**src/rtl/sparc_ctrl_pkg.sv**
```systemverilog
// Shared SPARC branch-control definitions: Bicc cond encodings, icc flag bit
// positions and the branch sequencer state type.
package sparc_ctrl_pkg;

    localparam logic [3:0] COND_BN   = 4'b0000;
    localparam logic [3:0] COND_BE   = 4'b0001;
    localparam logic [3:0] COND_BLE  = 4'b0010;
    localparam logic [3:0] COND_BL   = 4'b0011;
    localparam logic [3:0] COND_BLEU = 4'b0100;
    localparam logic [3:0] COND_BCS  = 4'b0101;
    localparam logic [3:0] COND_BNEG = 4'b0110;
    localparam logic [3:0] COND_BVS  = 4'b0111;
    localparam logic [3:0] COND_BA   = 4'b1000;
    localparam logic [3:0] COND_BNE  = 4'b1001;
    localparam logic [3:0] COND_BG   = 4'b1010;
    localparam logic [3:0] COND_BGE  = 4'b1011;
    localparam logic [3:0] COND_BGU  = 4'b1100;
    localparam logic [3:0] COND_BCC  = 4'b1101;
    localparam logic [3:0] COND_BPOS = 4'b1110;
    localparam logic [3:0] COND_BVC  = 4'b1111;

    localparam int FLAG_N = 3;
    localparam int FLAG_Z = 2;
    localparam int FLAG_V = 1;
    localparam int FLAG_C = 0;

    typedef enum logic [1:0] {
        IDLE    = 2'd0,
        CC_WAIT = 2'd1,
        SLOT    = 2'd2
    } br_state_t;

endpackage

```
**src/rtl/condition_handler.sv**
```systemverilog
// Evaluates a Bicc cond field against the icc flags; branch_out is the taken
// indication, qualified by a branch actually being present in ID.
module condition_handler
    import sparc_ctrl_pkg::*;
#(
    parameter int COND_W = 4,
    parameter int FLAG_W = 4
) (
    input  logic              ID_branch_instr,
    input  logic [COND_W-1:0] ID_cond,
    input  logic [FLAG_W-1:0] flags,
    output logic              branch_out
);

    logic n, z, v, c;
    logic base;

    assign n = flags[FLAG_N];
    assign z = flags[FLAG_Z];
    assign v = flags[FLAG_V];
    assign c = flags[FLAG_C];

    // The upper cond bit selects the complement of the lower-three-bit test.
    always_comb begin
        base = 1'b0;
        case (ID_cond[2:0])
            3'd0: base = 1'b0;
            3'd1: base = z;
            3'd2: base = z | (n ^ v);
            3'd3: base = n ^ v;
            3'd4: base = c | z;
            3'd5: base = c;
            3'd6: base = n;
            3'd7: base = v;
            default: base = 1'b0;
        endcase
    end

    assign branch_out = ID_branch_instr & (base ^ ID_cond[3]);

endmodule

```
**src/rtl/branch_sequencer.sv**
```systemverilog
// Sequences Bicc resolution in ID: icc hazard stall, fetch redirect and
// delay-slot annulment. Optional statistics counters under BRANCH_STATS_EN.
module branch_sequencer
    import sparc_ctrl_pkg::*;
#(
    parameter int COND_W = 4,
    parameter int FLAG_W = 4,
    parameter int STAT_W = 16
) (
    input  logic              clk,
    input  logic              reset,
    input  logic              ID_branch_instr,
    input  logic              ID_annul,
    input  logic [COND_W-1:0] ID_cond,
    input  logic [FLAG_W-1:0] flags,
    input  logic              EX_cc_write,
    input  logic              stall_in,
    output logic              pc_sel,
    output logic              cc_stall,
    output logic              ID_kill,
    output logic              dcti_err,
    output logic [STAT_W-1:0] branch_cnt,
    output logic [STAT_W-1:0] taken_cnt,
    output logic [STAT_W-1:0] annul_cnt,
    output br_state_t         fsm_state
);

    br_state_t state_q, state_next;
    logic      annul_r, annul_next;
    logic      dcti_q, set_dcti;
    logic      taken;
    logic      needs_cc;
    logic      cc_hazard;

    condition_handler #(
        .COND_W (COND_W),
        .FLAG_W (FLAG_W)
    ) u_cond (
        .ID_branch_instr (ID_branch_instr),
        .ID_cond         (ID_cond),
        .flags           (flags),
        .branch_out      (taken)
    );

    assign needs_cc  = (ID_cond != COND_BN) && (ID_cond != COND_BA);
    assign cc_hazard = needs_cc & EX_cc_write;

    always_ff @(posedge clk) begin
        if (reset) begin
            state_q <= IDLE;
            annul_r <= 1'b0;
            dcti_q  <= 1'b0;
        end else begin
            state_q <= state_next;
            annul_r <= annul_next;
            if (set_dcti) dcti_q <= 1'b1;
        end
    end

    // stall_in freezes everything: no resolution, no redirect, state held.
    always_comb begin
        state_next = state_q;
        annul_next = annul_r;
        pc_sel     = 1'b0;
        cc_stall   = 1'b0;
        set_dcti   = 1'b0;
        case (state_q)
            IDLE, CC_WAIT: begin
                if (!stall_in && ID_branch_instr) begin
                    if (cc_hazard) begin
                        cc_stall   = 1'b1;
                        state_next = CC_WAIT;
                    end else begin
                        pc_sel     = taken;
                        annul_next = ID_annul & (!taken | (ID_cond == COND_BA));
                        state_next = SLOT;
                    end
                end else if (!stall_in) begin
                    state_next = IDLE;
                end
            end
            SLOT: begin
                if (!stall_in) begin
                    // A branch in a live delay slot is a DCTI couple: never redirect.
                    set_dcti   = !annul_r & ID_branch_instr;
                    annul_next = 1'b0;
                    state_next = IDLE;
                end
            end
            default: begin
                state_next = IDLE;
                annul_next = 1'b0;
            end
        endcase
    end

    assign ID_kill   = annul_r;
    assign dcti_err  = dcti_q;
    assign fsm_state = state_q;

`ifdef BRANCH_STATS_EN
    logic              resolve_en;
    logic              annul_done;
    logic [STAT_W-1:0] branch_q, taken_q, annul_q;

    assign resolve_en = (state_q != SLOT) & ID_branch_instr & !stall_in & !cc_hazard;
    assign annul_done = (state_q == SLOT) & !stall_in & annul_r;

    always_ff @(posedge clk) begin
        if (reset) begin
            branch_q <= '0;
            taken_q  <= '0;
            annul_q  <= '0;
        end else begin
            if (resolve_en && (branch_q != '1)) branch_q <= branch_q + 1'b1;
            if (resolve_en && taken && (taken_q != '1)) taken_q <= taken_q + 1'b1;
            if (annul_done && (annul_q != '1)) annul_q <= annul_q + 1'b1;
        end
    end

    assign branch_cnt = branch_q;
    assign taken_cnt  = taken_q;
    assign annul_cnt  = annul_q;
`else
    assign branch_cnt = '0;
    assign taken_cnt  = '0;
    assign annul_cnt  = '0;
`endif

endmodule

```
**config.mk**
```make
export PLATFORM = asap7
export DESIGN_NAME = branch_sequencer
export DESIGN_NICKNAME = d
export VERILOG_FILES = /design/src/rtl/sparc_ctrl_pkg.sv /design/src/rtl/condition_handler.sv /design/src/rtl/branch_sequencer.sv
export SDC_FILE = /design/constraint.sdc
export NUM_CORES = 1
export LEC_CHECK = 0
export BUFFER_PORTS_ARGS = -buffer_cell BUFx2_ASAP7_75t_R
export CORE_ASPECT_RATIO = 1.25
export CORE_MARGIN = 3
export CORE_UTILIZATION = 37
export CORNER = BC
export DETAILED_ROUTE_END_ITERATION = 8
export GPL_TIMING_DRIVEN = 0
export PLACE_DENSITY = 0.81
export SLEW_MARGIN = 20
export SYNTH_ARGS = -nofsm -noshare
export SYNTH_HDL_FRONTEND = slang
export SYNTH_SLANG_ARGS = --single-unit
```
**constraint.sdc**
```tcl
# times in ps, capacitances in fF
create_clock -name clk -period 140 [get_ports clk]
set_input_delay 14 -clock clk [delete_from_list [all_inputs] [get_ports clk]]
set_output_delay 14 -clock clk [all_outputs]
set_load 2 [all_outputs]
```
==> metrics.cfg, run 1 <==
[status]
outcome=finished, violations left
violations=negative setup slack

[critical_path]
crit_path_cell_trace=BUFx12f > XNOR2x1 > OA211x2 > OA21x2 > OA21x2 > OA21x2 > BUFx6f
ff2ff_setup_slack_ps=21
crit_required_ps=126
crit_path_max_fanout=3
arrival_ps=131
slowest_delay_ps=25
slowest_stage=OA211x2
cp_common_cell=OA21x2
r2r-start=fsm_state[1]
startpoint_type=input pin
r2r-end=ID_kill
ff2ff_path_depth=4
critical_path_class=in -> out
end_kind=primary output

[power]
power_frac_comb_pct=52.9
total_leakage_power_uw=0.00855
ir_worst_vdd_v=0.00379
seqPwrFrac_pct=24.0
switchingPower_uw=69.9
cellInternalPower_uw=126
power_density_mw_per_mm2=14100
p_clk_share_pct=23.0
sw_frac_of_total_pct=35.7

[timing]
hold_ws_ps=8.23
setup_viol=1
hold_violations=0
setup_tns_ps=-4.63
rsz0062_at_grt=true
maxSlewHeadroom_pct=88.8
worst_slew_pin_slew_ps=36.0
drv_slew=0
finalClockSkew_ps=0.743
finalCriticalPeriod_ps=145
max_freq_ghz=6.91
timing.final.ws_setup_ps=-4.63
fin_crit_sh_pct=103

[yosys]
synth_compound_area_share_pct=17.2
synth-xor-area-share_pct=2.09
synthTopCellsByArea=BUFx2 42%, DFFHQNx1 14%, AND3x1 6.3%
synth_comb_area_leader=buffers and inverters
yosys.area.top_type=BUFx2
synth-simple-area-share_pct=19.3
synth_cell_types=19
yosysSeqAreaShare_pct=13.9
synth-seq-cells=4
syn_area_um2=8.38
postSynthCellCount=94
ys_warn_count=1
syn_avg_cell_area_um2=0.0892
synthAdderAreaFrac_pct=0
synth_top_area_share_pct=41.7

[cts]
htree_levels=1
cts_tree=done
cts_buffers=3
clockBufferDepth=2
ctsHoldBuffers=0
clk_latency_ps=25
path_clk_slew_ps=7
root_buffer=BUFx2
clkSinkCount=4

[final_layout]
fin_nets=184
stdcell_area_um2=13.9
area_growth_pct=65.7
final_core_util_pct=67.9
layout_commonest_cell=BUFx2
drive_gt1_share_pct=50.6
num-fill-cells=135
diodes=0
final_cell_mix=66 x BUFx2, 48 x TIELOx1, 9 x INVx1
instances_no_fill=204

[die]
io-pin-count=68
core_um2=20.5
start_util_pct=41.0
fp.dieH_um=11.3
dieArea_um2=116
rows=18
die_x_um=10.3

[detailed_routing]
drc=0
m2Wirelength_um=71
drt_iter0_drc=17
wl_per_cell_um=1.64
drt-pass1-iter-count=2
antenna_left=0
routed_wl_um=335
m4WireLength_um=108
detail_route.vias_per_cell=3.90
vias=795
m3_length_um=109

[hold_path]
min_path_cells=3
hold_path_end=ID_kill
hold_path.class=in -> reg
worstHoldStart=reset

[flow_run]
max_cap_viol_count=0

[placed_design]
place_inst=196
placed_area_um2=12.9
io_buffers=19
hpwl_um=318
gp_congestion=0.492

[grt]
grt-ovfl-total=0
grt_pass1_wl_um=459
grt_pass1_vias=783
track_usage_pct=3.40
grt_max_degree=7

-- worst max-delay path by stage --
stage,depth (start not counted),startpoint,to,slack [ps]
2_1_floorplan,5,ID_cond[1],ID_kill,12
4_1_cts,7,flags[1],pc_sel,-6
3_3_place_gp,7,flags[1],pc_sel,-14
5_1_grt,7,flags[1],pc_sel,-8
6_report,7,flags[1],pc_sel,-5
3_5_place_dp,7,flags[1],pc_sel,-14
-- Yosys cell counts --
library cell,n
NAND2x1,4
AND2x2,1
INVx1,10
NOR2x1,1
AO32x1,2
TIELOx1,1
AND3x1,6
BUFx2,48
NOR3x1,1
OA211x2,2
AO21x1,2
XNOR2x1,1
AOI211x1,1
OR3x2,1
OR4x1,1
OAI21x1,1
DFFHQNx1,4
OA21x2,5
AND4x1,2
-- cell families after synthesis --
logic type / Yosys count
compound gates: 13
xor+xnor: 1
buf+inv: 58
flops: 4
other cells: 1
simple gates: 17
-- power by group through the flow --
stage / Combinational, uW / Clock, uW / Sequential (uW)
finish: 104 / 45.1 / 47.0
detailed placement: 90.7 / 0 / 48.0
global route: 110 / 47.4 / 47.1
floorplan: 73.8 / 0 / 47.8
global placement: 90.2 / 0 / 47.9
CTS: 96.6 / 45.8 / 47.2
-- critical path: cells and delay by family --
| family | cells | cell delay [ps] |
|---|---|---|
| buf+inv | 2 | 22 |
| compound gates | 4 | 80 |
| xor+xnor | 1 | 13 |
-- sequential cells by signal (all words and copies together) (netlist names) --
register   count
dcti_err       1
ID_kill        1
fsm_state      2
-- repair_timing --
| action | 4_1_cts | 5_1_grt |
|---|---|---|
| setup buffers | 2 | 3 |
| pin swaps | 5 | 3 |
| endpoints found under the hold margin | 0 | 0 |
| gates cloned | 0 | 0 |
| setup endpoints to repair | 1 | 1 |
| gates resized for setup | 9 | 2 |
-- layout make-up --
cell class              instances  area (um^2)  area share, %
repair buffers                 24         2.17           15.6
inverters                      10        0.452           3.25
flip-flops and latches          4         1.17           8.39
clock buffers                   3        0.219           1.57
tie cells                      48         2.10           15.1
multi-input cells              31         3.24           23.3
plain buffers                  48         3.50           25.2
well taps                      36         1.05           7.56
-- metal layers --
layer	track usage [%]	share of wire [%]	vias up
M2	3.82	21	323
M1	-	-	355
M4	5.79	32	32
M3	5.29	33	85
M7	0	0	-
M6	0	0	0
M5	2.57	13	0
-- metrics by stage --
step	worst slack [ps]	power, uW
4_1_cts	-6.48	190
3_5_place_dp	-14.5	139
3_3_place_gp	-13.6	138
6_report	-4.63	196
5_1_grt	-7.58	205
2_1_floorplan	12.4	122
No activity file was read; power rests on OpenSTA's default activity.
==> inputs of run 2 (changes only) <==
- CELL_PAD_IN_SITES_DETAIL_PLACEMENT: not set -> 0
- CELL_PAD_IN_SITES_GLOBAL_PLACEMENT: not set -> 1
- CORE_UTILIZATION: 37 -> 23
- PLACE_DENSITY: 0.81 -> not set
- PLACE_DENSITY_LB_ADDON: not set -> 0.1
==> run 2 against run 1 <==
- the run still ends with negative setup slack unresolved
- core utilization down 27 points
- clock power up 0.9%
- flip-flop and latch count unchanged
- register-to-register slack about the same
- clock skew about the same
- worst hold slack worse by 0.19 ps
- count of clock-buffer cells in the layout unchanged
- routed wire length down 0.60%
==> metrics.cfg, run 2 (synthesis gave the netlist of run 1 again) <==
[status]
outcome=finished, violations left
violations=negative setup slack

[grt]
grt_pass1_wl_um=465
grt_pass1_vias=798
track_usage_pct=2.70
grt_max_degree=7
grt-ovfl-total=0

[detailed_routing]
detail_route.vias_per_cell=3.73
drt-pass1-iter-count=4
m3_length_um=118
m4WireLength_um=83
routed_wl_um=333
drt_iter0_drc=5
wl_per_cell_um=1.54
antenna_left=0
m2Wirelength_um=67
vias=806
drc=0

[final_layout]
instances_no_fill=216
fin_nets=184
layout_commonest_cell=BUFx2
diodes=0
area_growth_pct=69.9
final_cell_mix=66 x BUFx2, 48 x TIELOx1, 9 x INVx1
drive_gt1_share_pct=50.6
largest_reg_flops=2

[timing]
finalCriticalPeriod_ps=144
setup_viol=1
fin_crit_sh_pct=103
hold_violations=0
maxSlewHeadroom_pct=88.7
worst_slew_pin_slew_ps=36.2
drv_slew=0
max_freq_ghz=6.92
finalClockSkew_ps=0.717
timing.final.ws_setup_ps=-4.42
rsz0062_at_grt=true

[critical_path]
arrival_ps=130
critical_path_class=in -> out
end_kind=primary output
startpoint_type=input pin
crit_required_ps=126
crit_path_max_fanout=3

[cts]
cts_buffers=3
root_buffer=BUFx2
clk_latency_ps=25
clockBufferDepth=2
ctsHoldBuffers=0
htree_levels=1
path_clk_slew_ps=7
cts_tree=done
clkSinkCount=4

[die]
dieArea_um2=145
rows=24
fp.dieH_um=12.8
io-pin-count=68
start_util_pct=24.2
die_x_um=11.4
core_um2=34.6

[power]
ir_worst_vdd_v=0.00505
power_density_mw_per_mm2=13700
total_leakage_power_uw=0.00851

[placed_design]
place_inst=208
dpl_worst_slack_ps=-14.4
io_buffers=19
gp_congestion=0.473
hpwl_um=322

[flow_run]
max_cap_viol_count=0

[hold_path]
hold_path.class=in -> reg

[run 2: cell counts in the layout (fill, tap and decap cells not counted)]
Identical to the previous run, type by type.
[run 2: through the flow]
| step | setup TNS, ps | utilization [%] | hold slack [ps] | instance area, um^2 | total power, uW |
|---|---|---|---|---|---|
| global route | -8.02 | 41.1 | 8.79 | 14.2 | 207 |
| detailed placement | -26.6 | 38.2 | 34.9 | 13.2 | 139 |
| floorplan | 0 | - | 20.7 | 10.4 | 122 |
| global placement | -25.6 | 38.2 | 34.9 | 13.2 | 139 |
| finish | -4.42 | 41.1 | 8.04 | 14.2 | 196 |
| CTS | -6.20 | 40.3 | 7.82 | 14.0 | 190 |
[run 2: final timing paths]
kind	depth (start not counted)	startpoint	endpoint	slack (ps)
worst max-delay path	7	flags[1]	pc_sel	-4
worst min-delay path	3	reset	ID_kill	8
worst max register to register	4	fsm_state[1]	ID_kill	21
worst min register to register	2	dcti_err	dcti_err	46
[run 2: cell type report]
cell class	instances	area [um^2]
timing repair buffer	24	2.17
multi-input combinational	31	3.24
sequential	4	1.17
clock buffer	3	0.219
tap	48	1.40
tie	48	2.10
fill	220	20.4
buffer	48	3.50
inverter	10	0.452
[run 2: layer usage]
metal | track usage [%] | up-vias | share of wire (%)
M1 | - | 356 | -
M2 | 2.68 | 328 | 20
M3 | 4.36 | 79 | 35
M4 | 4.07 | 43 | 25
M5 | 2.77 | 0 | 19
M6 | 0 | 0 | 0
M7 | 0 | - | 0
[run 2: worst max-delay path, cell delays in order]
cell	delay (ps)
BUFx12f	10
XNOR2x1	13
OA211x2	25
OA21x2	21
OA21x2	17
OA21x2	17
BUFx6f	12
[run 2: power breakdown]
part	total [uW]	switching (uW)	internal, uW
Combinational	103	51.0	52.1
Clock	45.5	17.3	28.2
Sequential	47.0	1.28	45.7
[run 2: repair_timing]
action,4_1_cts,5_1_grt
endpoints found under the hold margin,0,0
gates resized for setup,9,2
setup buffers,2,3
endpoints found under the setup margin,1,1
pin swaps,6,5
==> inputs of run 3 (changes only) <==
- CORE_ASPECT_RATIO: 1.25 -> 0.8
- PLACE_DENSITY: not set -> 0.86
- PLACE_DENSITY_LB_ADDON: 0.1 -> not set
==> run 3 against run 2 <==
- the flow still finishes with violations (negative setup slack)
- flip-flop and latch count unchanged
- cell count down 5.1%
- global-route usage about the same
- sequential share of layout area up 0.22 points
- clock power down 2%
- sequential power about the same
- core utilization down 0.75 points
- critical path type unchanged
==> metrics.cfg, run 3 (synthesis gave the netlist of run 1 again) <==
[status]
outcome=finished, violations left
violations=negative setup slack

[final_layout]
final_cell_mix=66 x BUFx2, 48 x TIELOx1, 9 x INVx1
multi_input_area_um2=3.24
layout_commonest_cell=BUFx2
area_growth_pct=65.4
num-fill-cells=204
instances_no_fill=205
diodes=0
drive_gt1_share_pct=50.3
final_core_util_pct=40.4
seq_area_um2=1.17
largest_reg_flops=2
fin_nets=183

[grt]
grt_pass1_wl_um=465
grt_max_degree=7
track_usage_pct=2.70
grt-ovfl-total=0
grt_pass1_vias=774

[die]
core_um2=34.4
fp.dieH_um=11.4
dieArea_um2=145
start_util_pct=24.4
rows=19
io-pin-count=68
die_x_um=12.8

[critical_path]
crit_path_cell_trace=BUFx12f > XNOR2x1 > OA211x2 > OA21x2 > OA21x2 > OA21x2 > BUFx6f
crit_required_ps=126
crit_buf_inv=2
crit_path_max_fanout=3
crit_family=compound AO/OA/AOI/OAI gates
critical_path_class=in -> out
startpoint_type=input pin
cp_common_cell=OA21x2
arrival_ps=130
slowest_stage=OA211x2
slowest_delay_ps=25
end_kind=primary output

[detailed_routing]
highest_layer=M5
drt-pass1-iter-count=4
m4WireLength_um=80
vias=782
m2Wirelength_um=76
detail_route.vias_per_cell=3.81
drt_iter0_drc=16
wl_per_cell_um=1.60
m3_length_um=114
antenna_left=0
routed_wl_um=328
drc=0

[timing]
hold_violations=0
rsz0062_at_grt=true
finalClockSkew_ps=0.641
timing.final.ws_setup_ps=-4.40
worst_slew_pin_slew_ps=36.7
finalCriticalPeriod_ps=144
setup_tns_ps=-4.40
fin_crit_sh_pct=103
drv_slew=0
max_freq_ghz=6.93
setup_viol=1
maxSlewHeadroom_pct=88.5

[cts]
htree_levels=1
cts_buffers=3
clk_latency_ps=25
cts_tree=done
path_clk_slew_ps=7
root_buffer=BUFx2
clockBufferDepth=2
clkSinkCount=4

[power]
ir_worst_vdd_v=0.00228
total_leakage_power_uw=0.00843
power_density_mw_per_mm2=14000

[placed_design]
io_buffers=19
gp_congestion=0.461
hpwl_um=314
place_inst=198

[hold_path]
hold_path.class=in -> reg

[flow_run]
max_cap_viol_count=0

[run 3: metrics by stage]
step                      hold WS [ps]  power, uW  instance area (um^2)  setup slack (ps)
after detailed placement          35.6        139                  12.9             -14.4
final                             8.75        194                  13.9             -4.40
after global routing              8.60        205                  13.9             -8.05
after global placement            35.6        139                  12.9             -14.2
after floorplan                   20.7        122                  10.4              12.4
after CTS                         8.56        190                  13.7             -6.29
[run 3: layout make-up]
cell class	instances	area share [%]
tie cells	48	15.1
plain buffers	48	25.2
inverters	10	3.26
flip-flops and latches	4	8.41
repair buffers	23	15.0
multi-input cells	31	23.3
well taps	38	7.99
clock buffers	3	1.58
[run 3: per-layer routing]
metal	global-route usage, %	vias up
M1	-	353
M2	3.33	312
M3	3.92	78
M4	3.83	39
M5	2.84	0
M6	0	0
M7	0	-
[run 3: repair_timing]
item | CTS | global route
pin swaps | 6 | 2
gates resized for setup | 8 | 3
gates cloned | 0 | 0
hold buffers | 0 | 0
endpoints found under the setup margin | 1 | 1
setup buffers | 3 | 1
[run 3: path summary, 6_finish.rpt]
kind                              startpoint            to  slack [ps]  depth (start not counted)
worst max-delay path                flags[1]        pc_sel          -4                          7
worst min-delay path                   reset       ID_kill           9                          3
worst max register to register  fsm_state[1]       ID_kill          11                          5
worst min register to register  fsm_state[1]  fsm_state[0]          40                          1
[run 3: worst min-delay path, delay by kind of cell]
| kind | cells | cell delay, ps |
|---|---|---|
| AOI/OAI and AO/OA | 1 | 13 |
| buffers and inverters | 1 | 11 |
| and+or+nand+nor | 1 | 5 |
[run 3: report_power, final]
| part | total (uW) | internal (uW) | switching, uW |
|---|---|---|---|
| Combinational | 102 | 51.4 | 50.8 |
| Clock | 44.7 | 28.2 | 16.5 |
| Sequential | 46.8 | 45.7 | 1.13 |
